This design was run with modified .lib files in place of the original ASAP7 PDK's. Gate delays, capacitances and power were changed (see the excerpt below), so these are not the results of the original ASAP7. The PDK's .lef, .gds and wire RC files are unchanged.

`config.mk`:
```
export PLATFORM = asap7
export DESIGN_NAME = ramb4_s8_port_arbiter_flat
export DESIGN_NICKNAME = d
export VERILOG_FILES = /design/src/rtl/ramb4_s8_port_arbiter_pkg.sv /design/src/rtl/ramb4_s8_port_arbiter_if.sv /design/src/rtl/ramb4_s8_port_arbiter_rr_arbiter.sv /design/src/rtl/ramb4_s8_port_arbiter.sv /design/src/flat_wrapper.sv
export SDC_FILE = /design/constraint.sdc
export NUM_CORES = 1
export LEC_CHECK = 0
export ABC_AREA = 1
export BUFFER_PORTS_ARGS = -buffer_cell BUFx2_ASAP7_75t_R
export CORE_ASPECT_RATIO = 0.6
export CORE_MARGIN = 1.5
export CORE_UTILIZATION = 47
export CORNER = TC
export CTS_BUF_LIST = BUFx2_ASAP7_75t_R
export CTS_CLUSTER_SIZE = 10
export DETAILED_ROUTE_END_ITERATION = 10
export HOLD_SLACK_MARGIN = 12.0
export PLACE_DENSITY = 0.73
export SYNTH_ARGS = -nofsm -noshare
export SYNTH_HDL_FRONTEND = slang
export SYNTH_HIERARCHICAL = 1
export SYNTH_MINIMUM_KEEP_SIZE = 0
export SYNTH_SLANG_ARGS = --single-unit
export TC_NLDM_LIB_FILES = /design/modified/asap7sc7p5t_AO_RVT_TT_nldm_211120.lib /design/modified/asap7sc7p5t_INVBUF_RVT_TT_nldm_220122.lib /design/modified/asap7sc7p5t_OA_RVT_TT_nldm_211120.lib /design/modified/asap7sc7p5t_SIMPLE_RVT_TT_nldm_211120.lib /design/modified/asap7sc7p5t_SEQ_RVT_TT_nldm_220123.lib
export TNS_END_PERCENT = 20
```
`constraint.sdc`:
```
# times in ps, capacitances in fF
create_clock -name clk -period 1460 [get_ports clk]
set_clock_uncertainty 5 [all_clocks]
set_input_delay 292 -clock clk [delete_from_list [all_inputs] [get_ports clk]]
set_output_delay 292 -clock clk [all_outputs]
set_load 2 [all_outputs]
```
`src/rtl/ramb4_s8_port_arbiter_pkg.sv`:
```
// ---------------------------------------------------------------------------
// ramb4_s8_port_arbiter_pkg
// Shared definitions for the port-A arbiter of a 512x8 dual-port block RAM:
//   - state_t    : arbiter FSM encoding (ST_IDLE arbitrates, ST_CLEAR sweeps)
//   - RAM_DEPTH  : number of bytes in the RAM, i.e. length of a clear sweep
//   - RID_W      : width of a requester index (covers up to 8 requesters)
//   - rr_next()  : round-robin pointer advance past a winner
// ---------------------------------------------------------------------------
package ramb4_s8_port_arbiter_pkg;

  localparam int RAM_DEPTH = 512;
  localparam int RID_W     = 3;

  typedef enum logic [0:0] {
    ST_IDLE  = 1'b0,
    ST_CLEAR = 1'b1
  } state_t;

  // Pointer for the next arbitration round: one past the winner, wrapping
  // from the last requester back to requester 0.
  function automatic logic [RID_W-1:0] rr_next(input logic [RID_W-1:0] w,
                                               input int nreq);
    if (int'(w) >= nreq - 1) begin
      return '0;
    end
    return w + RID_W'(1);
  endfunction

endpackage

```
`src/rtl/ramb4_s8_port_arbiter_if.sv`:
```
// ---------------------------------------------------------------------------
// ramb4_s8_port_arbiter_if
// Requester-side bus of the port-A arbiter.
//   req       requester -> arbiter  per-requester access request (held)
//   req_we    requester -> arbiter  per-requester write enable
//   req_addr  requester -> arbiter  packed addresses, slice i = [i*AW +: AW]
//   req_di    requester -> arbiter  packed write data, slice i = [i*DW +: DW]
//   gnt       arbiter -> requester  one-hot combinational grant
//   rvalid    arbiter -> requester  read data valid
//   rid       arbiter -> requester  requester owning rdata
//   rdata     arbiter -> requester  read data straight from the RAM
// modport master : the requester side, modport slave : the arbiter side.
// ---------------------------------------------------------------------------
interface ramb4_s8_port_arbiter_if #(
  parameter int NREQ = 4,
  parameter int AW   = 9,
  parameter int DW   = 8
);
  import ramb4_s8_port_arbiter_pkg::*;

  logic [NREQ-1:0]    req;
  logic [NREQ-1:0]    req_we;
  logic [NREQ*AW-1:0] req_addr;
  logic [NREQ*DW-1:0] req_di;
  logic [NREQ-1:0]    gnt;
  logic               rvalid;
  logic [RID_W-1:0]   rid;
  logic [DW-1:0]      rdata;

  modport master (
    output req, req_we, req_addr, req_di,
    input  gnt, rvalid, rid, rdata
  );

  modport slave (
    input  req, req_we, req_addr, req_di,
    output gnt, rvalid, rid, rdata
  );

endinterface

```
`src/rtl/ramb4_s8_port_arbiter_rr_arbiter.sv`:
```
// ---------------------------------------------------------------------------
// ramb4_s8_port_arbiter_rr_arbiter
// Purely combinational round-robin pick: the first asserted req bit found
// searching upward from ptr, wrapping NREQ-1 -> 0.
//   req     in   NREQ   request vector
//   ptr     in   RID_W  highest-priority index for this cycle
//   gnt     out  NREQ   one-hot grant (all zero when req is zero)
//   winner  out  RID_W  index of the granted requester (0 when none)
// ---------------------------------------------------------------------------
module ramb4_s8_port_arbiter_rr_arbiter
  import ramb4_s8_port_arbiter_pkg::*;
#(
  parameter int NREQ = 4
) (
  input  logic [NREQ-1:0]  req,
  input  logic [RID_W-1:0] ptr,
  output logic [NREQ-1:0]  gnt,
  output logic [RID_W-1:0] winner
);

  int   pos;
  logic found;

  // Walk the NREQ priority slots starting at ptr; the inner loop maps the
  // rotated slot back onto a constant bit index so no variable bit-select
  // of req is needed.
  always_comb begin
    gnt    = '0;
    winner = '0;
    found  = 1'b0;
    pos    = 0;
    for (int k = 0; k < NREQ; k++) begin
      pos = int'(ptr) + k;
      if (pos >= NREQ) begin
        pos = pos - NREQ;
      end
      for (int i = 0; i < NREQ; i++) begin
        if (!found && (i == pos) && req[i]) begin
          found  = 1'b1;
          gnt[i] = 1'b1;
          winner = RID_W'(i);
        end
      end
    end
  end

endmodule

```
`src/rtl/ramb4_s8_port_arbiter.sv`:
```
// ---------------------------------------------------------------------------
// ramb4_s8_port_arbiter
// Shares port A of a 512x8 dual-port block RAM between NREQ requesters
// (round-robin, one access per cycle) and runs a clear sequencer that fills
// every byte with a constant. Port B of the RAM is not touched.
//   clk       in   1      single clock, also clocks RAM port A
//   rst_n     in   1      asynchronous active-low reset
//   bus       slave       requester bus (req/we/addr/di in, gnt/rvalid/rid/rdata out)
//   clr       in   1      one-cycle pulse starting a clear sweep
//   clr_val   in   DW     fill byte, captured on the clr cycle
//   busy      out  1      clear sweep in progress
//   ram_en    out  1      RAM ENA (registered)
//   ram_we    out  1      RAM WEA (registered)
//   ram_addr  out  AW     RAM ADDRA (registered)
//   ram_di    out  DW     RAM DIA (registered)
//   ram_do    in   DW     RAM DOA
// Timing: a request accepted in cycle t drives the RAM command during t+1;
// read data is returned with rvalid/rid during t+2.
// ---------------------------------------------------------------------------
module ramb4_s8_port_arbiter
  import ramb4_s8_port_arbiter_pkg::*;
#(
  parameter int NREQ = 4,
  parameter int AW   = 9,
  parameter int DW   = 8
) (
  input  logic                    clk,
  input  logic                    rst_n,
  ramb4_s8_port_arbiter_if.slave  bus,
  input  logic                    clr,
  input  logic [DW-1:0]           clr_val,
  output logic                    busy,
  output logic                    ram_en,
  output logic                    ram_we,
  output logic [AW-1:0]           ram_addr,
  output logic [DW-1:0]           ram_di,
  input  logic [DW-1:0]           ram_do
);

  state_t           state_reg;
  logic [RID_W-1:0] rr_ptr_reg;
  logic [AW-1:0]    sweep_cnt_reg;
  logic [DW-1:0]    fill_reg;
  logic             busy_reg;
  logic             ram_en_reg;
  logic             ram_we_reg;
  logic [AW-1:0]    ram_addr_reg;
  logic [DW-1:0]    ram_di_reg;
  logic             rv_s1_reg;
  logic             rv_s2_reg;
  logic [RID_W-1:0] rid_s1_reg;
  logic [RID_W-1:0] rid_s2_reg;

  logic [NREQ-1:0]  arb_gnt;
  logic [RID_W-1:0] arb_winner;
  logic [NREQ-1:0]  gnt_int;
  logic             accept;
  logic             sel_we;
  logic [AW-1:0]    sel_addr;
  logic [DW-1:0]    sel_di;

  logic [AW-1:0]    addr_arr [NREQ];
  logic [DW-1:0]    di_arr   [NREQ];

  // Unpack the flat requester buses into per-requester arrays.
  genvar gi;
  generate
    for (gi = 0; gi < NREQ; gi++) begin : g_slice
      assign addr_arr[gi] = bus.req_addr[gi*AW +: AW];
      assign di_arr[gi]   = bus.req_di[gi*DW +: DW];
    end
  endgenerate

  ramb4_s8_port_arbiter_rr_arbiter #(
    .NREQ (NREQ)
  ) u_rr_arbiter (
    .req    (bus.req),
    .ptr    (rr_ptr_reg),
    .gnt    (arb_gnt),
    .winner (arb_winner)
  );

  // Grants exist only while arbitrating; a clr pulse in IDLE pre-empts the
  // arbiter for that cycle so the sweep can start cleanly.
  assign gnt_int = (state_reg == ST_IDLE && !clr) ? arb_gnt : '0;
  assign accept  = |gnt_int;

  // One-hot grant -> select the winner's command fields.
  always_comb begin
    sel_we   = 1'b0;
    sel_addr = '0;
    sel_di   = '0;
    for (int i = 0; i < NREQ; i++) begin
      if (gnt_int[i]) begin
        sel_we   = bus.req_we[i];
        sel_addr = addr_arr[i];
        sel_di   = di_arr[i];
      end
    end
  end

  always_ff @(posedge clk or negedge rst_n) begin
    if (!rst_n) begin
      state_reg     <= ST_IDLE;
      rr_ptr_reg    <= '0;
      sweep_cnt_reg <= '0;
      fill_reg      <= '0;
      busy_reg      <= 1'b0;
      ram_en_reg    <= 1'b0;
      ram_we_reg    <= 1'b0;
      ram_addr_reg  <= '0;
      ram_di_reg    <= '0;
      rv_s1_reg     <= 1'b0;
      rv_s2_reg     <= 1'b0;
      rid_s1_reg    <= '0;
      rid_s2_reg    <= '0;
    end else begin
      // Read-return pipeline runs in every state so reads issued before a
      // clear still come back.
      rv_s1_reg  <= 1'b0;
      rid_s1_reg <= arb_winner;
      rv_s2_reg  <= rv_s1_reg;
      rid_s2_reg <= rid_s1_reg;

      case (state_reg)
        ST_IDLE: begin
          if (clr) begin
            state_reg     <= ST_CLEAR;
            sweep_cnt_reg <= '0;
            fill_reg      <= clr_val;
            busy_reg      <= 1'b1;
            ram_en_reg    <= 1'b0;
            ram_we_reg    <= 1'b0;
          end else if (accept) begin
            ram_en_reg   <= 1'b1;
            ram_we_reg   <= sel_we;
            ram_addr_reg <= sel_addr;
            ram_di_reg   <= sel_di;
            rv_s1_reg    <= ~sel_we;
            rr_ptr_reg   <= rr_next(arb_winner, NREQ);
          end else begin
            ram_en_reg <= 1'b0;
            ram_we_reg <= 1'b0;
          end
        end

        ST_CLEAR: begin
          // One fill write per cycle; further clr pulses are ignored here.
          ram_en_reg    <= 1'b1;
          ram_we_reg    <= 1'b1;
          ram_addr_reg  <= sweep_cnt_reg;
          ram_di_reg    <= fill_reg;
          sweep_cnt_reg <= sweep_cnt_reg + AW'(1);
          if (sweep_cnt_reg == AW'(RAM_DEPTH - 1)) begin
            state_reg <= ST_IDLE;
            busy_reg  <= 1'b0;
          end
        end

        default: begin
          state_reg <= ST_IDLE;
        end
      endcase
    end
  end

  assign bus.gnt    = gnt_int;
  assign bus.rvalid = rv_s2_reg;
  assign bus.rid    = rid_s2_reg;
  assign bus.rdata  = ram_do;

  assign busy     = busy_reg;
  assign ram_en   = ram_en_reg;
  assign ram_we   = ram_we_reg;
  assign ram_addr = ram_addr_reg;
  assign ram_di   = ram_di_reg;

endmodule
```
`src/flat_wrapper.sv`:
```
// flat-port wrapper written by rule: the top's interface ports become plain ports
module ramb4_s8_port_arbiter_flat import ramb4_s8_port_arbiter_pkg::*;
#(
  parameter int NREQ = 4,
  parameter int AW   = 9,
  parameter int DW   = 8
)
  (clk, rst_n, clr, clr_val, busy, ram_en, ram_we, ram_addr, ram_di, ram_do, bus_req, bus_req_we, bus_req_addr, bus_req_di, bus_gnt, bus_rvalid, bus_rid, bus_rdata);
  ramb4_s8_port_arbiter_if #(.NREQ(NREQ), .AW(AW), .DW(DW)) bus_i ();
  input  logic clk;
  input  logic rst_n;
  input  logic clr;
  input  logic [DW-1:0] clr_val;
  output logic busy;
  output logic ram_en;
  output logic ram_we;
  output logic [AW-1:0] ram_addr;
  output logic [DW-1:0] ram_di;
  input  logic [DW-1:0] ram_do;
  input wire logic [$bits(bus_i.req)-1:0] bus_req;
  input wire logic [$bits(bus_i.req_we)-1:0] bus_req_we;
  input wire logic [$bits(bus_i.req_addr)-1:0] bus_req_addr;
  input wire logic [$bits(bus_i.req_di)-1:0] bus_req_di;
  output wire logic [$bits(bus_i.gnt)-1:0] bus_gnt;
  output wire logic [$bits(bus_i.rvalid)-1:0] bus_rvalid;
  output wire logic [$bits(bus_i.rid)-1:0] bus_rid;
  output wire logic [$bits(bus_i.rdata)-1:0] bus_rdata;
  assign bus_i.req = bus_req;
  assign bus_i.req_we = bus_req_we;
  assign bus_i.req_addr = bus_req_addr;
  assign bus_i.req_di = bus_req_di;
  assign bus_gnt = bus_i.gnt;
  assign bus_rvalid = bus_i.rvalid;
  assign bus_rid = bus_i.rid;
  assign bus_rdata = bus_i.rdata;
  ramb4_s8_port_arbiter #(.NREQ(NREQ), .AW(AW), .DW(DW)) u_core (.clk(clk), .rst_n(rst_n), .bus(bus_i), .clr(clr), .clr_val(clr_val), .busy(busy), .ram_en(ram_en), .ram_we(ram_we), .ram_addr(ram_addr), .ram_di(ram_di), .ram_do(ram_do));
endmodule
```
`asap7_excerpts/config.mk`:
```
# From asap7/config.mk (excerpt)
# A value set with ?= is a default, which the design's own settings replace.
export DONT_USE_CELLS          = *x1p*_ASAP7* *xp*_ASAP7*
export DONT_USE_CELLS          += SDF* ICG*
export IO_PLACER_H             ?= M4
export IO_PLACER_V             ?= M5
export PLACE_DENSITY ?= 0.60
export MIN_ROUTING_LAYER       ?= M2
export MIN_CLK_ROUTING_LAYER   ?= M4
export MAX_ROUTING_LAYER       ?= M7
```
`asap7_excerpts/tech.lef`:
```
# From asap7/lef/asap7_tech_1x_201209.lef (excerpt)
LAYER M2
  TYPE ROUTING ;
  DIRECTION HORIZONTAL ;
  WIDTH 0.018 ;
  PITCH 0.045 0.036 ;
END M2
LAYER M3
  TYPE ROUTING ;
  DIRECTION VERTICAL ;
  PITCH 0.036 ;
  WIDTH 0.018 ;
END M3
LAYER M4
  TYPE ROUTING ;
  DIRECTION HORIZONTAL ;
  PITCH 0.048 ;
  WIDTH 0.024 ;
END M4
LAYER M5
  TYPE ROUTING ;
  DIRECTION VERTICAL ;
  PITCH 0.048 ;
  WIDTH 0.024 ;
END M5
LAYER M6
  TYPE ROUTING ;
  DIRECTION HORIZONTAL ;
  PITCH 0.064 ;
  WIDTH 0.032 ;
END M6
LAYER M7
  TYPE ROUTING ;
  DIRECTION VERTICAL ;
  PITCH 0.064 ;
  WIDTH 0.032 ;
  TYPE ROUTING ;
  DIRECTION VERTICAL ;
END M7
# From asap7/lef/asap7sc7p5t_28_R_1x_220121a.lef (excerpt)
SITE asap7sc7p5t
  CLASS CORE ;
  SIZE 0.054 BY 0.270 ;
END asap7sc7p5t
```
`asap7_excerpts/setRC.tcl`:
```
# From asap7/setRC.tcl (excerpt)
# kohm/um and fF/um, for estimates until the routed wires are extracted.
set_layer_rc -layer M2 -resistance 4.62311E-02 -capacitance 1.84542E-01
set_layer_rc -layer M3 -resistance 3.63251E-02 -capacitance 1.53955E-01
set_layer_rc -layer M4 -resistance 2.03083E-02 -capacitance 1.89434E-01
set_layer_rc -layer M5 -resistance 1.93005E-02 -capacitance 1.71593E-01
set_layer_rc -layer M6 -resistance 1.18619E-02 -capacitance 1.76146E-01
set_layer_rc -layer M7 -resistance 1.25311E-02 -capacitance 1.47030E-01
set_wire_rc -signal -resistance 3.23151E-02 -capacitance 1.73323E-01
set_wire_rc -clock -resistance 5.13971E-02 -capacitance 1.44549E-01
```
`asap7_excerpts/modified/cells.lib`:
```
/* Modified .lib (not the original ASAP7 values) */
/* Excerpt of the modified library that the flow read. Cells: for some kinds of gate, the type with
   the most total area after synthesis of the first run. Some cells of the worst setup path after
   synthesis of the first run are included. Delay tables are given for some arcs of that path, cut
   to the rows and columns near its slews and loads. Further tables are examples, with their first
   few index points only. All files have the units and conditions of the first. Other cells,
   attributes and tables are omitted. */
/* /design/modified/asap7sc7p5t_AO_RVT_TT_nldm_211120.lib (modified) */
library (asap7sc7p5t_AO_RVT_TT_nldm_211120) {
  delay_model : table_lookup;
  capacitive_load_unit (1,ff);
  leakage_power_unit : "1pW";
  time_unit : "1ps";
  voltage_unit : "1V";
  nom_voltage : 0.7;
  lu_table_template (delay_template_7x7_x1) {
    variable_1 : input_net_transition;
    variable_2 : total_output_net_capacitance;
  }
  cell (AO21x1_ASAP7_75t_R) {
    area : 0.08748;
    leakage_power () {
      value : 70.3731;
    }
    pin (Y) {
      direction : output;
      function : "(A1 * A2) + (B)";
      max_capacitance : 46.08;
      timing () {
        related_pin : "A1";
        timing_sense : positive_unate;
        timing_type : combinational;
        cell_rise (delay_template_7x7_x1) {
          index_1 ("5, 10");
          index_2 ("0.72, 1.44");
          values ( \
            "31.301, 37.4446", \
            "33.3809, 39.5215" \
          );
        }
      }
    }
    pin (A1) {
      direction : input;
      capacitance : 0.572706;
      rise_capacitance : 0.572706;
      fall_capacitance : 0.563903;
    }
    pin (A2) {
      direction : input;
      capacitance : 0.587121;
      rise_capacitance : 0.587121;
      fall_capacitance : 0.586698;
    }
    pin (B) {
      direction : input;
      capacitance : 0.587859;
      rise_capacitance : 0.581445;
      fall_capacitance : 0.587859;
    }
  }
}
/* /design/modified/asap7sc7p5t_INVBUF_RVT_TT_nldm_220122.lib (modified) */
library (asap7sc7p5t_INVBUF_RVT_TT_nldm_211120) {
  lu_table_template (delay_template_7x7_x1) {
    variable_1 : input_net_transition;
    variable_2 : total_output_net_capacitance;
  }
  cell (BUFx2_ASAP7_75t_R) {
    area : 0.0729;
    leakage_power () {
      value : 64.1202;
    }
    pin (Y) {
      direction : output;
      function : "A";
      max_capacitance : 92.16;
      timing () {
        related_pin : "A";
        timing_sense : positive_unate;
        timing_type : combinational;
        cell_rise (delay_template_7x7_x1) {
          index_1 ("20, 40");
          index_2 ("5.76, 11.52");
          values ( \
            "32.4812, 44.3311", \
            "38.2366, 50.1372" \
          );
        }
      }
    }
    pin (A) {
      direction : input;
      capacitance : 0.438109;
      rise_capacitance : 0.438109;
      fall_capacitance : 0.438069;
    }
  }
  cell (INVx1_ASAP7_75t_R) {
    area : 0.04374;
    leakage_power () {
      value : 19.9519;
    }
    pin (Y) {
      direction : output;
      function : "!A";
      max_capacitance : 46.08;
      timing () {
        related_pin : "A";
        timing_sense : negative_unate;
        timing_type : combinational;
        cell_fall (delay_template_7x7_x1) {
          index_1 ("40, 80");
          index_2 ("1.44, 2.88");
          values ( \
            "22.6347, 31.2207", \
            "30.1217, 42.1597" \
          );
        }
      }
    }
    pin (A) {
      direction : input;
      capacitance : 0.663323;
      rise_capacitance : 0.663323;
      fall_capacitance : 0.663022;
    }
  }
}
/* /design/modified/asap7sc7p5t_OA_RVT_TT_nldm_211120.lib (modified) */
library (asap7sc7p5t_OA_RVT_TT_nldm_211120) {
  lu_table_template (delay_template_7x7_x1) {
    variable_1 : input_net_transition;
    variable_2 : total_output_net_capacitance;
  }
  power_lut_template (power_template_7x7_x1) {
    variable_1 : input_transition_time;
    variable_2 : total_output_net_capacitance;
  }
  cell (OAI21x1_ASAP7_75t_R) {
    area : 0.11664;
    leakage_power () {
      value : 112.068;
    }
    pin (Y) {
      direction : output;
      function : "(!A1 * !A2) + (!B)";
      max_capacitance : 46.08;
      timing () {
        related_pin : "A1";
        timing_sense : negative_unate;
        timing_type : combinational;
        cell_rise (delay_template_7x7_x1) {
          index_1 ("5, 10");
          index_2 ("0.72, 1.44, 2.88");
          values ( \
            "15.2908, 19.5085, 27.8791", \
            "17.5359, 21.796, 30.2194" \
          );
        }
      }
      internal_power () {
        related_pin : "B";
        when : "(!A1 * A2)";
        rise_power (power_template_7x7_x1) {
          index_1 ("5, 10");
          index_2 ("0.72, 1.44, 2.88");
          values ( \
            "0.357017, 0.360851, 0.367013", \
            "0.346618, 0.353562, 0.356087" \
          );
        }
      }
    }
    pin (A1) {
      direction : input;
      capacitance : 1.01228;
      rise_capacitance : 1.01228;
      fall_capacitance : 0.998316;
    }
    pin (A2) {
      direction : input;
      capacitance : 0.866772;
      rise_capacitance : 0.866772;
      fall_capacitance : 0.866704;
    }
    pin (B) {
      direction : input;
      capacitance : 1.13813;
      rise_capacitance : 1.13618;
      fall_capacitance : 1.13813;
    }
  }
}
/* /design/modified/asap7sc7p5t_SIMPLE_RVT_TT_nldm_211120.lib (modified) */
library (asap7sc7p5t_SIMPLE_RVT_TT_nldm_211120) {
  lu_table_template (delay_template_7x7_x1) {
    variable_1 : input_net_transition;
    variable_2 : total_output_net_capacitance;
  }
  power_lut_template (power_template_7x7_x1) {
    variable_1 : input_transition_time;
    variable_2 : total_output_net_capacitance;
  }
  cell (AND3x1_ASAP7_75t_R) {
    area : 0.08748;
    leakage_power () {
      value : 74.5624;
    }
    pin (Y) {
      direction : output;
      function : "(A * B * C)";
      max_capacitance : 46.08;
      timing () {
        related_pin : "A";
        timing_sense : positive_unate;
        timing_type : combinational;
        cell_rise (delay_template_7x7_x1) {
          index_1 ("5, 10");
          index_2 ("0.72, 1.44, 2.88");
          values ( \
            "33.95, 39.8127, 49.839", \
            "35.9585, 41.8945, 51.8057" \
          );
        }
      }
    }
    pin (A) {
      direction : input;
      capacitance : 0.483599;
      rise_capacitance : 0.483064;
      fall_capacitance : 0.483599;
    }
    pin (B) {
      direction : input;
      capacitance : 0.453472;
      rise_capacitance : 0.453472;
      fall_capacitance : 0.443703;
    }
    pin (C) {
      direction : input;
      capacitance : 0.452878;
      rise_capacitance : 0.452878;
      fall_capacitance : 0.442207;
    }
  }
  cell (NAND2x1_ASAP7_75t_R) {
    area : 0.08748;
    leakage_power () {
      value : 59.3031;
    }
    pin (Y) {
      direction : output;
      function : "(!A) + (!B)";
      max_capacitance : 46.08;
    }
    pin (A) {
      direction : input;
      capacitance : 0.851557;
      rise_capacitance : 0.851557;
      fall_capacitance : 0.820415;
    }
    pin (B) {
      direction : input;
      capacitance : 0.851685;
      rise_capacitance : 0.850405;
      fall_capacitance : 0.851685;
    }
  }
  cell (NAND3x2_ASAP7_75t_R) {
    area : 0.2916;
    pin (Y) {
      direction : output;
      function : "(!A) + (!B) + (!C)";
      max_capacitance : 92.16;
      timing () {
        related_pin : "A";
        timing_sense : negative_unate;
        timing_type : combinational;
        cell_rise (delay_template_7x7_x1) {
          index_1 ("20, 40, 80");
          index_2 ("2.88, 5.76");
          values ( \
            "26.304, 35.0286", \
            "34.8687, 45.2013", \
            "47.3912, 61.314" \
          );
        }
        cell_fall (delay_template_7x7_x1) {
          index_1 ("20, 40, 80, 160");
          index_2 ("1.44, 2.88");
          values ( \
            "15.5392, 19.4716", \
            "19.2113, 24.5613", \
            "23.1594, 30.4295", \
            "26.8952, 36.6302" \
          );
        }
      }
    }
    pin (A) {
      direction : input;
      capacitance : 2.2737;
      rise_capacitance : 2.26665;
      fall_capacitance : 2.2737;
    }
    pin (B) {
      direction : input;
      capacitance : 2.22256;
      rise_capacitance : 2.22256;
      fall_capacitance : 2.135;
    }
    pin (C) {
      direction : input;
      capacitance : 2.05082;
      rise_capacitance : 2.05082;
      fall_capacitance : 1.95024;
    }
  }
  cell (NOR2x1_ASAP7_75t_R) {
    area : 0.08748;
    leakage_power () {
      value : 63.1884;
    }
    pin (Y) {
      direction : output;
      function : "(!A * !B)";
      max_capacitance : 46.08;
      internal_power () {
        related_pin : "B";
        rise_power (power_template_7x7_x1) {
          index_1 ("5, 10, 20");
          index_2 ("0.72, 1.44");
          values ( \
            "0.248608, 0.253481", \
            "0.240727, 0.248224", \
            "0.235315, 0.23931" \
          );
        }
      }
    }
    pin (A) {
      direction : input;
      capacitance : 1.19162;
      rise_capacitance : 1.14685;
      fall_capacitance : 1.19162;
    }
    pin (B) {
      direction : input;
      capacitance : 1.21044;
      rise_capacitance : 1.21044;
      fall_capacitance : 1.2075;
    }
  }
  cell (NOR3x2_ASAP7_75t_R) {
    area : 0.2916;
    pin (Y) {
      direction : output;
      function : "(!A * !B * !C)";
      max_capacitance : 92.16;
      timing () {
        related_pin : "A";
        timing_sense : negative_unate;
        timing_type : combinational;
        cell_fall (delay_template_7x7_x1) {
          index_1 ("40, 80, 160");
          index_2 ("2.88, 5.76, 11.52");
          values ( \
            "27.3606, 35.7449, 48.5546", \
            "36.255, 47.2838, 64.443", \
            "48.7921, 64.007, 87.5958" \
          );
        }
      }
    }
    pin (A) {
      direction : input;
      capacitance : 3.16879;
      rise_capacitance : 3.16879;
      fall_capacitance : 3.15946;
    }
    pin (B) {
      direction : input;
      capacitance : 3.09893;
      rise_capacitance : 2.97764;
      fall_capacitance : 3.09893;
    }
    pin (C) {
      direction : input;
      capacitance : 2.85871;
      rise_capacitance : 2.72414;
      fall_capacitance : 2.85871;
    }
  }
  cell (OR2x2_ASAP7_75t_R) {
    area : 0.08748;
    leakage_power () {
      value : 109.636;
    }
    pin (Y) {
      direction : output;
      function : "(A) + (B)";
      max_capacitance : 92.16;
      timing () {
        related_pin : "A";
        timing_sense : positive_unate;
        timing_type : combinational;
        cell_rise (delay_template_7x7_x1) {
          index_1 ("5, 10, 20");
          index_2 ("1.44, 2.88, 5.76");
          values ( \
            "24.8578, 29.3905, 37.4988", \
            "27.228, 31.7821, 39.8941", \
            "31.7522, 36.2474, 44.3562" \
          );
        }
      }
    }
    pin (A) {
      direction : input;
      capacitance : 0.577657;
      rise_capacitance : 0.564822;
      fall_capacitance : 0.577657;
    }
    pin (B) {
      direction : input;
      capacitance : 0.593671;
      rise_capacitance : 0.593671;
      fall_capacitance : 0.592297;
    }
  }
  cell (TIELOx1_ASAP7_75t_R) {
    area : 0.04374;
    leakage_power () {
      value : 1.35758;
    }
    pin (L) {
      direction : output;
      function : "0";
    }
  }
}
/* /design/modified/asap7sc7p5t_SEQ_RVT_TT_nldm_220123.lib (modified) */
library (asap7sc7p5t_SEQ_RVT_TT_nldm_220123) {
  lu_table_template (delay_template_7x7) {
    variable_1 : input_net_transition;
    variable_2 : total_output_net_capacitance;
  }
  power_lut_template (passive_power_template_7x1) {
    variable_1 : input_transition_time;
  }
  cell (DFFASRHQNx1_ASAP7_75t_R) {
    area : 0.37908;
    leakage_power () {
      value : 112.536;
    }
    pin (QN) {
      direction : output;
      function : "IQN";
      max_capacitance : 46.08;
      timing () {
        related_pin : "CLK";
        timing_sense : non_unate;
        timing_type : rising_edge;
        cell_rise (delay_template_7x7) {
          index_1 ("5, 10, 20");
          index_2 ("0.72, 1.44, 2.88");
          values ( \
            "74.3647, 81.8853, 94.2523", \
            "76.8655, 84.3836, 96.7591", \
            "81.7308, 89.274, 101.636" \
          );
        }
      }
    }
    pin (CLK) {
      direction : input;
      capacitance : 0.416609;
      rise_capacitance : 0.416609;
      fall_capacitance : 0.414986;
      internal_power () {
        when : "(!D * !RESETN * !SETN * !QN)";
        rise_power (passive_power_template_7x1) {
          index_1 ("5, 10, 20");
          values ( \
            "0.331097, 0.327494, 0.321443" \
          );
        }
      }
    }
    pin (D) {
      direction : input;
      capacitance : 0.505511;
      rise_capacitance : 0.505511;
      fall_capacitance : 0.50288;
    }
    pin (RESETN) {
      direction : input;
      capacitance : 0.665811;
      rise_capacitance : 0.665811;
      fall_capacitance : 0.663592;
    }
    pin (SETN) {
      direction : input;
      capacitance : 0.971505;
      rise_capacitance : 0.969516;
      fall_capacitance : 0.971505;
    }
    ff (IQN,IQNN) {
      clear : "!SETN";
      clocked_on : "CLK";
      next_state : "!D";
      preset : "!RESETN";
    }
  }
}
```
(results with the modified .lib)
* Yosys cells after proc, flatten, opt, wreduce, memory -nomap -nowiden *
Cells that the tools add are included.

word-level totals
  bits in registers = 49
  bits of input ports = 95

cells by class
  add/sub/neg operators = 9
  order comparisons = 5
  equal/unequal tests = 17
  mux-type cells = 91
  bitwise operators = 3
  reduce and logical (&&, ||, !) cells = 57

operators by type and width
  cell                                                                                 number
  3-bit by 32-bit equality test with 1-bit output, first input constant                8
  2-bit by 32-bit equality test with 1-bit output, first input constant                4
  32-bit zero test                                                                     4
  32-bit two-way mux                                                                   4
  9-bit two-way mux                                                                    7
  1-bit two-way mux                                                                    50
  3-bit two-way mux                                                                    16
  8-bit two-way mux                                                                    6
  9-bit one-hot mux with 2 select lines                                                2
  1-bit logical AND                                                                    32
  1-bit zero test                                                                      16
  8-bit one-hot mux with 2 select lines                                                1
  4-bit by 3-bit subtractor with 5-bit output, second input constant                   3
  4-bit by 3-bit greater-or-equal comparator with 1-bit output, second input constant  3
  9-bit by 1-bit adder with 9-bit output, second input constant                        1
  9-bit equality test, second input constant                                           1
  3-bit by 2-bit adder with 4-bit output, second input constant                        2
  1-bit one-hot mux with 2 select lines                                                4
  2-bit inequality test, second input constant                                         3
  2-bit AND reduction                                                                  3
  3-bit by 1-bit adder with 4-bit output, second input constant                        1
  4-bit two-way mux                                                                    1
  4-bit OR reduction                                                                   1
  3-bit by 3-bit subtractor with 4-bit output, second input constant                   1
  6 further kinds                                                                      8

* Depth between registers and ports, before layout *
Gate-level depths: netlist of the first run.

  word-level depth = 74
  mapped depth = 20

* Cells and area by module *
Netlist of the first run, hierarchy kept.

modules (own cells, without submodules)
  module                            instances  cells an instance  area each (um^2)
  ramb4_s8_port_arbiter             1          473                55.564
  ramb4_s8_port_arbiter_rr_arbiter  1          80                 9.506

* Worst setup path before layout of the first run *
Ideal clock, no wire load.

  kind = input-to-output
  start point = input bus_req[3]
  end point = output bus_gnt[2]
  data arrival time = 709.6 ps
  slack = 453.4 ps
  stages on the path = 13
  buffers on the path = 2
  cells stage by stage = NAND3x1 -> NAND2x2 -> NOR2x2 -> NAND3x2 -> NOR3x2 -> NAND3x2 -> NOR2x2 -> NAND3x2 -> NAND3x2 -> NAND3x1 -> BUFx6f -> BUFx2 -> INVx1

between the ends
  longest elaborated chain between the ends = 47
  elaborated cells between the ends (all ways) = 49

RTL lines
  what                             line                                    text
  start, declared                  flat_wrapper.sv:20                      input wire logic [$bits(bus_i.req)-1:0] bus_req;
  1-bit logical AND                ramb4_s8_port_arbiter_rr_arbiter.sv:38  if (!found && (i == pos) && req[i]) begin
  1-bit two-way mux                ramb4_s8_port_arbiter_rr_arbiter.sv:38
  1-bit zero test                  ramb4_s8_port_arbiter_rr_arbiter.sv:38
  1-bit logical AND (2 in series)  ramb4_s8_port_arbiter_rr_arbiter.sv:38
  1-bit two-way mux                ramb4_s8_port_arbiter_rr_arbiter.sv:38
  1-bit zero test                  ramb4_s8_port_arbiter_rr_arbiter.sv:38
  1-bit logical AND (2 in series)  ramb4_s8_port_arbiter_rr_arbiter.sv:38
  1-bit two-way mux                ramb4_s8_port_arbiter_rr_arbiter.sv:38
  [... 28 more ...]                -
  1-bit zero test                  ramb4_s8_port_arbiter_rr_arbiter.sv:38
  1-bit logical AND (2 in series)  ramb4_s8_port_arbiter_rr_arbiter.sv:38
  1-bit two-way mux                ramb4_s8_port_arbiter_rr_arbiter.sv:38
  1-bit zero test                  ramb4_s8_port_arbiter_rr_arbiter.sv:38
  1-bit logical AND (2 in series)  ramb4_s8_port_arbiter_rr_arbiter.sv:38
  1-bit two-way mux *              ramb4_s8_port_arbiter_rr_arbiter.sv:38
  via u_core.arb_gnt[2]            ramb4_s8_port_arbiter.sv:54             logic [NREQ-1:0] arb_gnt;
  4-bit two-way mux *              ramb4_s8_port_arbiter.sv:85             assign gnt_int = (state_reg == ST_IDLE && !clr) ? arb_gnt : '0;
  end, declared                    flat_wrapper.sv:24                      output wire logic [$bits(bus_i.gnt)-1:0] bus_gnt;

The timed path passes the listed nets; every way through them passes the cells marked *.

* Worst setup path in the final report of the first run *
Ends and elaborated chain as after synthesis.

* Use of the excerpt's cells after synthesis of the first run *
instances and area
  cell type                      number  total area (um^2)
  DFFASRHQNx1                    48      18.196
  OAI21x1                        99      11.547
  NOR2x1                         82      7.173
  INVx1                          128     5.599
  NAND2x1                        48      4.199
  NAND3x2                        10      2.916
  BUFx2                          18      1.312
  AO21x1                         12      1.050
  OR2x2                          10      0.875
  AND3x1                         5       0.437
  NOR3x2                         1       0.292
  TIELOx1                        2       0.087
  types not in the excerpt (23)  90      11.387
  all cells                      553     65.071

* Cell delays on the worst setup path before layout of the first run *
Ideal clock, no wire load.

launch
  kind = input-to-output
  input arrival = 292.0 ps

arc by arc
  cell type  arc     transitions   input slew (ps)  fanout  load capacitance (fF)  cell delay (ps)
  NAND3x1    C to Y  rise to fall  0.0              3       2.77                   19.3
  NAND2x2    A to Y  fall to rise  33.2             1       2.22                   30.5
  NOR2x2     A to Y  rise to fall  31.7             3       3.61                   26.9
  NAND3x2    A to Y  fall to rise  28.7             3       5.05                   37.1
  NOR3x2     A to Y  rise to fall  52.0             3       3.51                   32.1
  NAND3x2    A to Y  fall to rise  40.0             3       5.22                   43.2
  NOR2x2     B to Y  rise to fall  55.4             2       4.55                   34.0
  NAND3x2    A to Y  fall to rise  36.6             2       4.49                   39.0
  NAND3x2    A to Y  rise to fall  56.7             2       1.90                   22.8
  NAND3x1    B to Y  fall to rise  29.7             2       1.84                   36.6
  BUFx6f     A to Y  rise to rise  41.4             10      9.93                   31.4
  BUFx2      A to Y  rise to rise  20.2             10      8.46                   38.1
  INVx1      A to Y  rise to fall  41.8             1       2.00                   26.4

at the end point
  data arrival time = 709.6 ps
  data required time = 1,163.0 ps
  slack = 453.4 ps

(results with the modified .lib)
==> results of run 1 <==
==> kinds of logic (layout without fill, tap and decap cells) <==
| group | after synthesis | count (layout) |
|---|---|---|
| other | 3 | 52 |
| and+or+nand+nor | 210 | 210 |
| DFF | 48 | 48 |
| AOI/OAI and AO/OA | 116 | 116 |
| buffers and inverters | 176 | 267 |
==> layout make-up <==
class / count / area [um^2] / share of cell area
Multi-Input combinational cell: 326 / 36.48 / 0.4888
Sequential cell: 48 / 18.20 / 0.2438
Timing Repair Buffer: 120 / 8.835 / 0.1184
Inverter: 141 / 6.488 / 0.08693
Tie cell: 52 / 2.274 / 0.03047
Tap cell: 66 / 1.925 / 0.02579
Clock buffer: 5 / 0.3645 / 0.004884
Clock inverter: 1 / 0.07290 / 0.0009768
==> cell usage after synthesis (all sizes together), types with 4 or more instances <==
cell / number
AND3: 7
OR2: 10
AND2: 4
DFFASRHQN: 48
NAND3: 32
NOR2: 88
AO21: 12
OAI21: 99
INV: 141
OR3: 7
BUF: 35
NAND2: 56
==> layer usage <==
metal  routed length (um)  vias up
M7                      0        -
M6                      0        0
M5                     66        4
M4                    143       73
M3                    593      273
M2                    536     2484
M1                      -     1868
==> worst paths after layout <==
path / start / endpoint / slack (ps) / cells after the start
setup / recovery: bus_req[3] / bus_gnt[2] / 347 / 14
hold / removal: u_core/rv_s1_reg$_DFF_PN0_ / u_core/bus.rvalid$_DFF_PN0_ / 54 / 1
setup reg to reg: u_core/rr_ptr_reg[0]$_DFFE_PN0P_ / u_core/ram_addr[3]$_DFFE_PN0P_ / 546 / 19
hold reg to reg: u_core/rv_s1_reg$_DFF_PN0_ / u_core/bus.rvalid$_DFF_PN0_ / 54 / 1
max in group asynchronous: rst_n / u_core/fill_reg[7]$_DFFE_PN0P_ / 1157 / 1
min in group asynchronous: rst_n / u_core/bus.rvalid$_DFF_PN0_ / 242 / 1
==> worst max-delay path, delay by kind of cell <==
| family | cells | cell delay, ps |
|---|---|---|
| AND/OR/NAND/NOR | 10 | 358 |
| buffers and inverters | 4 | 154 |
==> power by group <==
part           total [uW]  switching [uW]  leakage, uW  internal, uW
clock                16.6            11.5     0.000190          5.05
sequential           36.8           0.214      0.00338          36.6
combinational        19.9            11.1       0.0364          8.74
total                73.2            22.8       0.0399          50.4
==> stage by stage <==
stage                     instance area [um^2]  setup WS (ps)    util
after global placement                   74.20          364.7  0.5488
final                                    74.64          347.3  0.5520
after global routing                     74.64          322.2  0.5520
after CTS                                74.64          351.7  0.5520
after floorplan                          67.21          453.4       -
after detailed placement                 74.20          351.3  0.5488
==> impl_metrics.toml, run 1 <==
[clocking]
cts-buffers-inserted = 5
htreeDepth = 2
cts_setup_buffers = 0
cts_resized = 0
tritoncts = "done"
clk-insertion-delay-late_ps = 57
clkTransAtPathRegs_ps = 43
cts_root_buf = "BUFx2"
cts_max_path_buffers = 2
ctsHoldBuffers = 0
numClockSinks = 48

[global_route]
gr-total-overflow = 0
grt_pass1_wl_mm = 2.209
grt.busiest_layer = "M2"
grt_use_m2 = 0.1815
grtUsagem3 = 0.1385
grt_max_degree = 49
grt_pass1_vias = 4575
track_usage = 0.07582
use_m4 = 0.03172

[timing]
finalMaxSlewViolations = 0
hold_slack_ps = 53.67
grt_setup_unrepaired = "false"
min_period_ps = 1113
worstMarginPinSlew_ps = 258.1
slew_headroom = 0.1935
post-route-period-util = 0.7622
setup_tns_ps = 0
timing.fmax_mhz = 898.7
setup_violations = 0
hold_violations = 0

[synthesis]
synth_area_leaders = "DFFASRHQNx1 28%, OAI21x1 18%, NOR2x1 11%"
synthArstFlopShare = 1.000
ys.flop_type = "DFFASRHQNx1"
synth_compound_area_frac = 0.2019
yosysTopAreaCell = "DFFASRHQNx1"
ys_types = 35
avgSynthCellArea_um2 = 0.1177
synth_top_area_share = 0.2796
synth_cells = 553
ys_seq_area_frac = 0.2796
synth-simple-area-share = 0.3587
netlist_area_um2 = 65.07
synth_xor_area_frac = 0
synth-warning-count = 34
synth_comb_area_leader = "simple AND/OR/NAND/NOR gates"
synthAdderAreaFrac = 0
ys_ff_latch = 48

[die]
row_count = 33
start_util = 0.4813
die_h_um = 12.11
core_um2 = 135.2
io_pins = 131
dieArea_um2 = 220.4
die_w_um = 18.19

[setup_path]
end_kind = "primary output"
critPathArrivalTime_ps = 816
crit_chain = "BUFx2, NAND3x1, NAND2x2, NOR2x2, NAND3x2, NOR3x2, NAND3x2, NOR2x2, NAND3x2, NAND3x2, NAND3x1, BUFx3, INVx1, BUFx2"
cp_max_fo = 38
critPathMaxStageDelay_ps = 78
worst_setup_path_start_kind = "primary input"
cp_common_cell = "NAND3x2"
cpMaxStageDelayCell = "BUFx3"
worstSetupPathType = "in2out"
worstPathRequired_ps = 1163

[final_layout]
final_common_cell = "INVx1"
fillers = 733
final-instance-count-excl-fill = 759
n_antenna_cell = 0
drive_gt1_frac = 0.2684
fin_nets = 789
syn_to_final_growth_pct = 14.70
layout_common_cells = "128 x INVx1, 119 x BUFx2, 99 x OAI21x1"

[outcome]
outcome = "finished clean"

[detailed_routing]
num_vias = 4702
drt_iter0_markers = 98
drc = 0
final_antenna_net_count = 0
routedWlPerCell_um = 1.767
wl_mm = 1.341
vias_per_cell = 6.195
dr.pass1.iters = 3

[pwr]
finalPower_uw = 73.25
power.density_nw_per_um2 = 981.4
p_leak_uw = 0.03992
vdd_ir_drop_max_mv = 0.3616

[placed_design]
numPortBuffers = 114
place_inst = 753
hpwlAfterDp_mm = 1.124
place_congestion = 0.5627

[run]
drv_cap = 0

[hold_path]
min-delay-path-class = "reg2reg"
(Power assumes the default switching activity.)
==> inputs of run 2 (changes only) <==
==> constraint.sdc (replaced) <==
# times in ps, capacitances in fF
create_clock -name clk -period 1100 [get_ports clk]
set_clock_uncertainty 5 [all_clocks]
set_input_delay 220 -clock clk [delete_from_list [all_inputs] [get_ports clk]]
set_output_delay 220 -clock clk [all_outputs]
set_load 2 [all_outputs]
(results with the modified .lib)
==> run 2 against run 1 <==
Non-clock buffer count grew 1. Clock-buffer cell count rose by 2. Worst setup slack worse by 200 ps. Global-route usage rose by 0.18 points. First-iteration DRC count decreased by 31%. Design area increased by 0.27%. Flip-flop and latch count is the same. Sequential share of layout area fell by 0.066 points. Register-to-register slack got worse by 350 ps. Largest cell class unchanged.
==> impl_metrics.toml, run 2 (synthesized netlist as in run 1, its figures left out) <==
[timing]
hold_violations = 0
finalMaxSlewViolations = 0
post-route-period-util = 0.8647
worstMarginPinSlew_ps = 262.2
min_period_ps = 951.2
grt_setup_unrepaired = "false"
slew_headroom = 0.1807
setup_tns_ps = 0
setup_violations = 0
timing.fmax_mhz = 1051

[detailed_routing]
vias_per_cell = 6.152
wl_m2_um = 558
dr.pass1.iters = 2
wl_mm = 1.379
drt_iter0_markers = 68
num_vias = 4688
wl_m3_um = 593
drc = 0
final_antenna_net_count = 0
routedWlPerCell_um = 1.810
m4_length_um = 152

[die]
dieArea_um2 = 220.4
die_h_um = 12.11
start_util = 0.4813
die_w_um = 18.19
io_pins = 131
core_um2 = 135.2
row_count = 33

[final_layout]
layout_common_cells = "129 x INVx1, 121 x BUFx2, 99 x OAI21x1"
drive_gt1_frac = 0.2701
fin_nets = 790
syn_to_final_growth_pct = 15.01
final_common_cell = "INVx1"
fin_util = 0.5535
n_antenna_cell = 0

[pwr]
vdd_ir_drop_max_mv = 0.6527
power.density_nw_per_um2 = 1324
finalPower_uw = 99.10
p_leak_uw = 0.04006

[setup_path]
worst_setup_path_start_kind = "register"
reg2reg_to = "u_core/ram_addr[5]$_DFFE_PN0P_"
r2r_slack_ps = 192
worstSetupPathType = "reg2out"
worstPathRequired_ps = 875
crit_chain = "INVx1, NAND3x1, NAND2x2, NOR2x2, NAND3x2, NOR3x2, NAND3x2, NOR3x1, OR3x1, NAND3x1, BUFx3, INVx1, BUFx2"
critPathMaxStageDelay_ps = 91
critPathArrivalTime_ps = 726
rr_worst_depth = 19
cpMaxStageDelayCell = "DFFASRHQNx1"
end_kind = "primary output"
rr_startpoint = "u_core/rr_ptr_reg[0]$_DFFE_PN0P_"
cp_max_fo = 20

[global_route]
grt_pass1_wl_mm = 2.239
grt_max_degree = 49
gr-total-overflow = 0
grt_pass1_vias = 4636
track_usage = 0.07766

[hold_path]
whs_path_depth = 1
hold_start = "u_core/rv_s1_reg$_DFF_PN0_"
min-delay-path-class = "reg2reg"
worstHoldEndpoint = "u_core/bus.rvalid$_DFF_PN0_"

[clocking]
numClockSinks = 48
cts_max_path_buffers = 2
cts_setup_buffers = 0
cts_root_buf = "BUFx2"
tritoncts = "done"
ctsHoldBuffers = 0
htreeDepth = 2
cts-buffers-inserted = 5
clk-insertion-delay-late_ps = 56
clkTransAtPathRegs_ps = 41
cts_resized = 0

[outcome]
outcome = "finished clean"

[placed_design]
place_congestion = 0.5589
hpwlAfterDp_mm = 1.148
numPortBuffers = 114

[run]
drv_cap = 0
[run 2: worst max-delay path by stage]
stage                     cells after the start                              to                        startpoint
after CTS                                    13                      bus_gnt[1]  u_core/rr_ptr_reg[0]$_DFFE_PN0P_
final                                        13                      bus_gnt[1]  u_core/rr_ptr_reg[0]$_DFFE_PN0P_
after global placement                       18  u_core/ram_addr[4]$_DFFE_PN0P_                        bus_req[3]
after detailed placement                     18  u_core/ram_addr[5]$_DFFE_PN0P_                        bus_req[3]
after global routing                         13                      bus_gnt[1]  u_core/rr_ptr_reg[0]$_DFFE_PN0P_
after floorplan                              13                      bus_gnt[2]                        bus_req[3]
[run 2: power breakdown]
part           total (uW)  leakage (uW)  switching, uW  internal (uW)
registers            48.8       0.00338          0.286           48.6
clock network        23.9      0.000234           15.2           8.70
logic                26.4        0.0365           14.7           11.6
total                99.1        0.0401           30.2           68.9
[run 2: cell type report]
| cell class | count | area [um^2] |
|---|---|---|
| fill | 757 | 60.36 |
| multi-input combinational | 326 | 36.48 |
| sequential | 48 | 18.20 |
| timing repair buffer | 121 | 8.923 |
| inverter | 141 | 6.488 |
| tie | 52 | 2.274 |
| tap | 66 | 1.925 |
| clock buffer | 7 | 0.5103 |
| clock inverter | 1 | 0.04374 |
[run 2: stage by stage]
step / cell area, um^2 / setup WS [ps] / hold WS [ps] / instances
final: 74.84 / 148.8 / 58.54 / 762
after floorplan: 67.21 / 237.4 / 63.65 / 602
after CTS: 74.84 / 153.0 / 56.78 / 762
after global routing: 74.84 / 122.1 / 59.56 / 762
after global placement: 74.29 / 186.4 / 63.78 / 754
after detailed placement: 74.29 / 165.5 / 64.41 / 754
[run 2: worst max-delay path, delay by kind of cell, from the launching register on]
kind / cells / cell delay [ps]
and+or+nand+nor: 9 / 383
DFF: 1 / 91
buffers and inverters: 4 / 185
[run 2: routing by layer]
| layer | GRT usage | part of all wire | up-vias |
|---|---|---|---|
| M6 | 0.0008532 | 0 | 0 |
| M4 | 0.03065 | 0.11 | 73 |
| M1 | - | - | 1872 |
| M3 | 0.1391 | 0.43 | 288 |
| M2 | 0.1892 | 0.40 | 2451 |
| M5 | 0.02222 | 0.054 | 4 |
| M7 | 0 | 0 | - |
==> inputs of run 3 (changes only) <==
--- a/config.mk
+++ b/config.mk
@@ -5,7 +5,6 @@
 export SDC_FILE = /design/constraint.sdc
 export NUM_CORES = 1
 export LEC_CHECK = 0
-export ABC_AREA = 1
 export BUFFER_PORTS_ARGS = -buffer_cell BUFx2_ASAP7_75t_R
 export CORE_ASPECT_RATIO = 0.6
 export CORE_MARGIN = 1.5
@@ -15,7 +14,7 @@
 export CTS_CLUSTER_SIZE = 10
 export DETAILED_ROUTE_END_ITERATION = 10
 export HOLD_SLACK_MARGIN = 12.0
-export PLACE_DENSITY = 0.73
+export PLACE_DENSITY = 0.76
 export SYNTH_ARGS = -nofsm -noshare
 export SYNTH_HDL_FRONTEND = slang
 export SYNTH_HIERARCHICAL = 1
(results with the modified .lib)
==> run 3 against run 2 <==
Routed wire length is 3.7% lower. Cell count is 24% lower. Global-route usage is 1.0 points higher. Flip-flop and latch count stayed put. Critical path type unchanged. Die area is 19% lower. Clock-buffer cell count is 2 lower. Worst setup slack worse by 53 ps.
==> impl_metrics.toml, run 3 <==
[pwr]
p_leak_uw = 0.02465
power.density_nw_per_um2 = 3068
vdd_ir_drop_max_mv = 0.8178

[detailed_routing]
m4_length_um = 202
routed.top_layer = "M6"
final_antenna_net_count = 0
wl_m3_um = 562
routedWlPerCell_um = 2.282
dr.pass1.iters = 4
wl_m2_um = 494
wl_mm = 1.328
drt_iter0_markers = 205
drc = 0
num_vias = 4462
vias_per_cell = 7.667

[timing]
grt_setup_unrepaired = "false"
slew_headroom = 0.1385
setup_tns_ps = 0
post-route-period-util = 0.9127
hold_violations = 0
finalMaxSlewViolations = 0
worstMarginPinSlew_ps = 275.7
setup_violations = 0
min_period_ps = 1004
timing.fmax_mhz = 996.0

[die]
start_util = 0.4798
die_w_um = 16.28
io_pins = 131
die_h_um = 10.97
core_um2 = 103.6
dieArea_um2 = 178.5
row_count = 29

[final_layout]
drive_gt1_frac = 0.3626
fillers = 595
layout_common_cells = "119 x BUFx2, 62 x INVx1, 48 x DFFASRHQNx1, 48 x TIEHIx1, 41 x AND3x1"
syn_to_final_growth_pct = 19.07
final_common_cell = "BUFx2"
final-instance-count-excl-fill = 582
n_antenna_cell = 0
fin_nets = 618
design_area_um2 = 59.18

[global_route]
grt_pass1_wl_mm = 2.044
grt_pass1_vias = 4000
track_usage = 0.08796
grt_max_degree = 56
gr-total-overflow = 0

[synthesis]
yosysTopAreaCell = "DFFASRHQNx1"
ys_seq_area_frac = 0.3661
avgSynthCellArea_um2 = 0.1261
synth-warning-count = 34
yosysMostFrequentCell = "INVx1"
synthArstFlopShare = 1.000
synth_area_leaders = "DFFASRHQNx1 37%, AND3x1 7.2%, AO21x1 7.0%"
ys.flop_type = "DFFASRHQNx1"
synth_cells = 394
synth_top_area_share = 0.3661
ys_ff_latch = 48
ys_types = 35
synth_commonest_cells = "62 x INVx1, 48 x DFFASRHQNx1, 41 x AND3x1, 41 x BUFx2, 40 x AO21x1"
netlist_area_um2 = 49.70

[setup_path]
end_kind = "primary output"
startpoint = "u_core/rr_ptr_reg[0]$_DFFE_PN0P_"
rr_worst_depth = 12
cp_max_fo = 20
worst_setup_path_start_kind = "register"
rr_startpoint = "u_core/rr_ptr_reg[0]$_DFFE_PN0P_"
reg2reg_to = "u_core/ram_di[3]$_DFFE_PN0P_"
worstSetupPathType = "reg2out"
worstPathRequired_ps = 875
critPathArrivalTime_ps = 779
r2r_slack_ps = 155

[clocking]
clk-insertion-delay-late_ps = 60
cts_setup_buffers = 0
htreeDepth = 2
ctsHoldBuffers = 0
cts_root_buf = "BUFx2"
cts-buffers-inserted = 5
tritoncts = "done"
clkTransAtPathRegs_ps = 46
numClockSinks = 48
cts_resized = 0
cts_max_path_buffers = 2

[outcome]
outcome = "finished clean"

[hold_path]
hold_start = "u_core/rid_s1_reg[0]$_DFF_PN0_"
whs_path_depth = 1
worstHoldEndpoint = "u_core/bus.rid[0]$_DFF_PN0_"
min-delay-path-class = "reg2reg"

[placed_design]
hpwlAfterDp_mm = 1.012
placedInstanceArea_um2 = 58.57
place_congestion = 0.6214
place_inst = 574
numPortBuffers = 114

[run]
drv_cap = 0
## run 3: power breakdown
part	switching (uW)	total, uW	internal (uW)	leakage [uW]
clock	17.3	25.2	7.92	0.000270
sequential	6.83	77.4	70.5	0.00320
combinational	38.5	79.0	40.5	0.0212
total	62.6	182	119	0.0247
## run 3: final cells by class
| cell class | count | area, um^2 | share of cell area |
|---|---|---|---|
| multi-input cells | 229 | 24.49 | 0.4139 |
| flip-flops and latches | 48 | 18.20 | 0.3075 |
| clock buffers | 5 | 0.3645 | 0.006159 |
| tie cells | 52 | 2.274 | 0.03843 |
| clock inverters | 3 | 0.2479 | 0.004188 |
| repair buffers | 120 | 8.835 | 0.1493 |
| inverters | 67 | 3.076 | 0.05198 |
| well taps | 58 | 1.691 | 0.02858 |
## run 3: cells by family after synthesis
kind of cell	Yosys count	synth area share
compound gates	115	0.2705
xor+xnor	1	0.003227
buf+inv	114	0.1385
flops	48	0.3661
other cells	3	0.002640
simple gates	113	0.2191
## run 3: critical path: stages, from the launching register on
cell	delay, ps
DFFASRHQNx1	108
INVx1	73
INVx4	28
OA211x2	69
AO21x1	48
OA211x2	72
AO32x1	85
AO21x2	67
INVx1	16
OR3x1	23
BUFx3	33
INVx2	50
BUFx2	41
## run 3: worst max path at each step
stage                                        end  slack, ps  cells after the start
floorplan                             bus_gnt[3]        212                     11
CTS                                   bus_gnt[3]        103                     12
detailed placement  u_core/ram_di[3]$_DFFE_PN0P_        119                     12
finish                                bus_gnt[3]         96                     12
global route                          bus_gnt[3]         69                     12
global placement                      bus_gnt[3]        134                     12
## run 3: layer usage
metal | vias to the layer above | GRT usage
M7 | - | 0
M6 | 0 | 0.001414
M5 | 8 | 0.02888
M4 | 76 | 0.03745
M3 | 463 | 0.1515
M2 | 2292 | 0.2135
M1 | 1623 | -
## run 3: stage by stage
step / total power [uW] / utilization / hold WS (ps) / worst slack [ps]
CTS: 181.4 / 0.5713 / 62.54 / 102.9
detailed placement: 157.9 / 0.5654 / 65.33 / 119.3
global placement: 156.8 / 0.5654 / 64.42 / 134.5
finish: 181.6 / 0.5713 / 61.18 / 95.99
floorplan: 141.3 / - / 63.65 / 212.1
global route: 187.1 / 0.5713 / 64.62 / 69.19
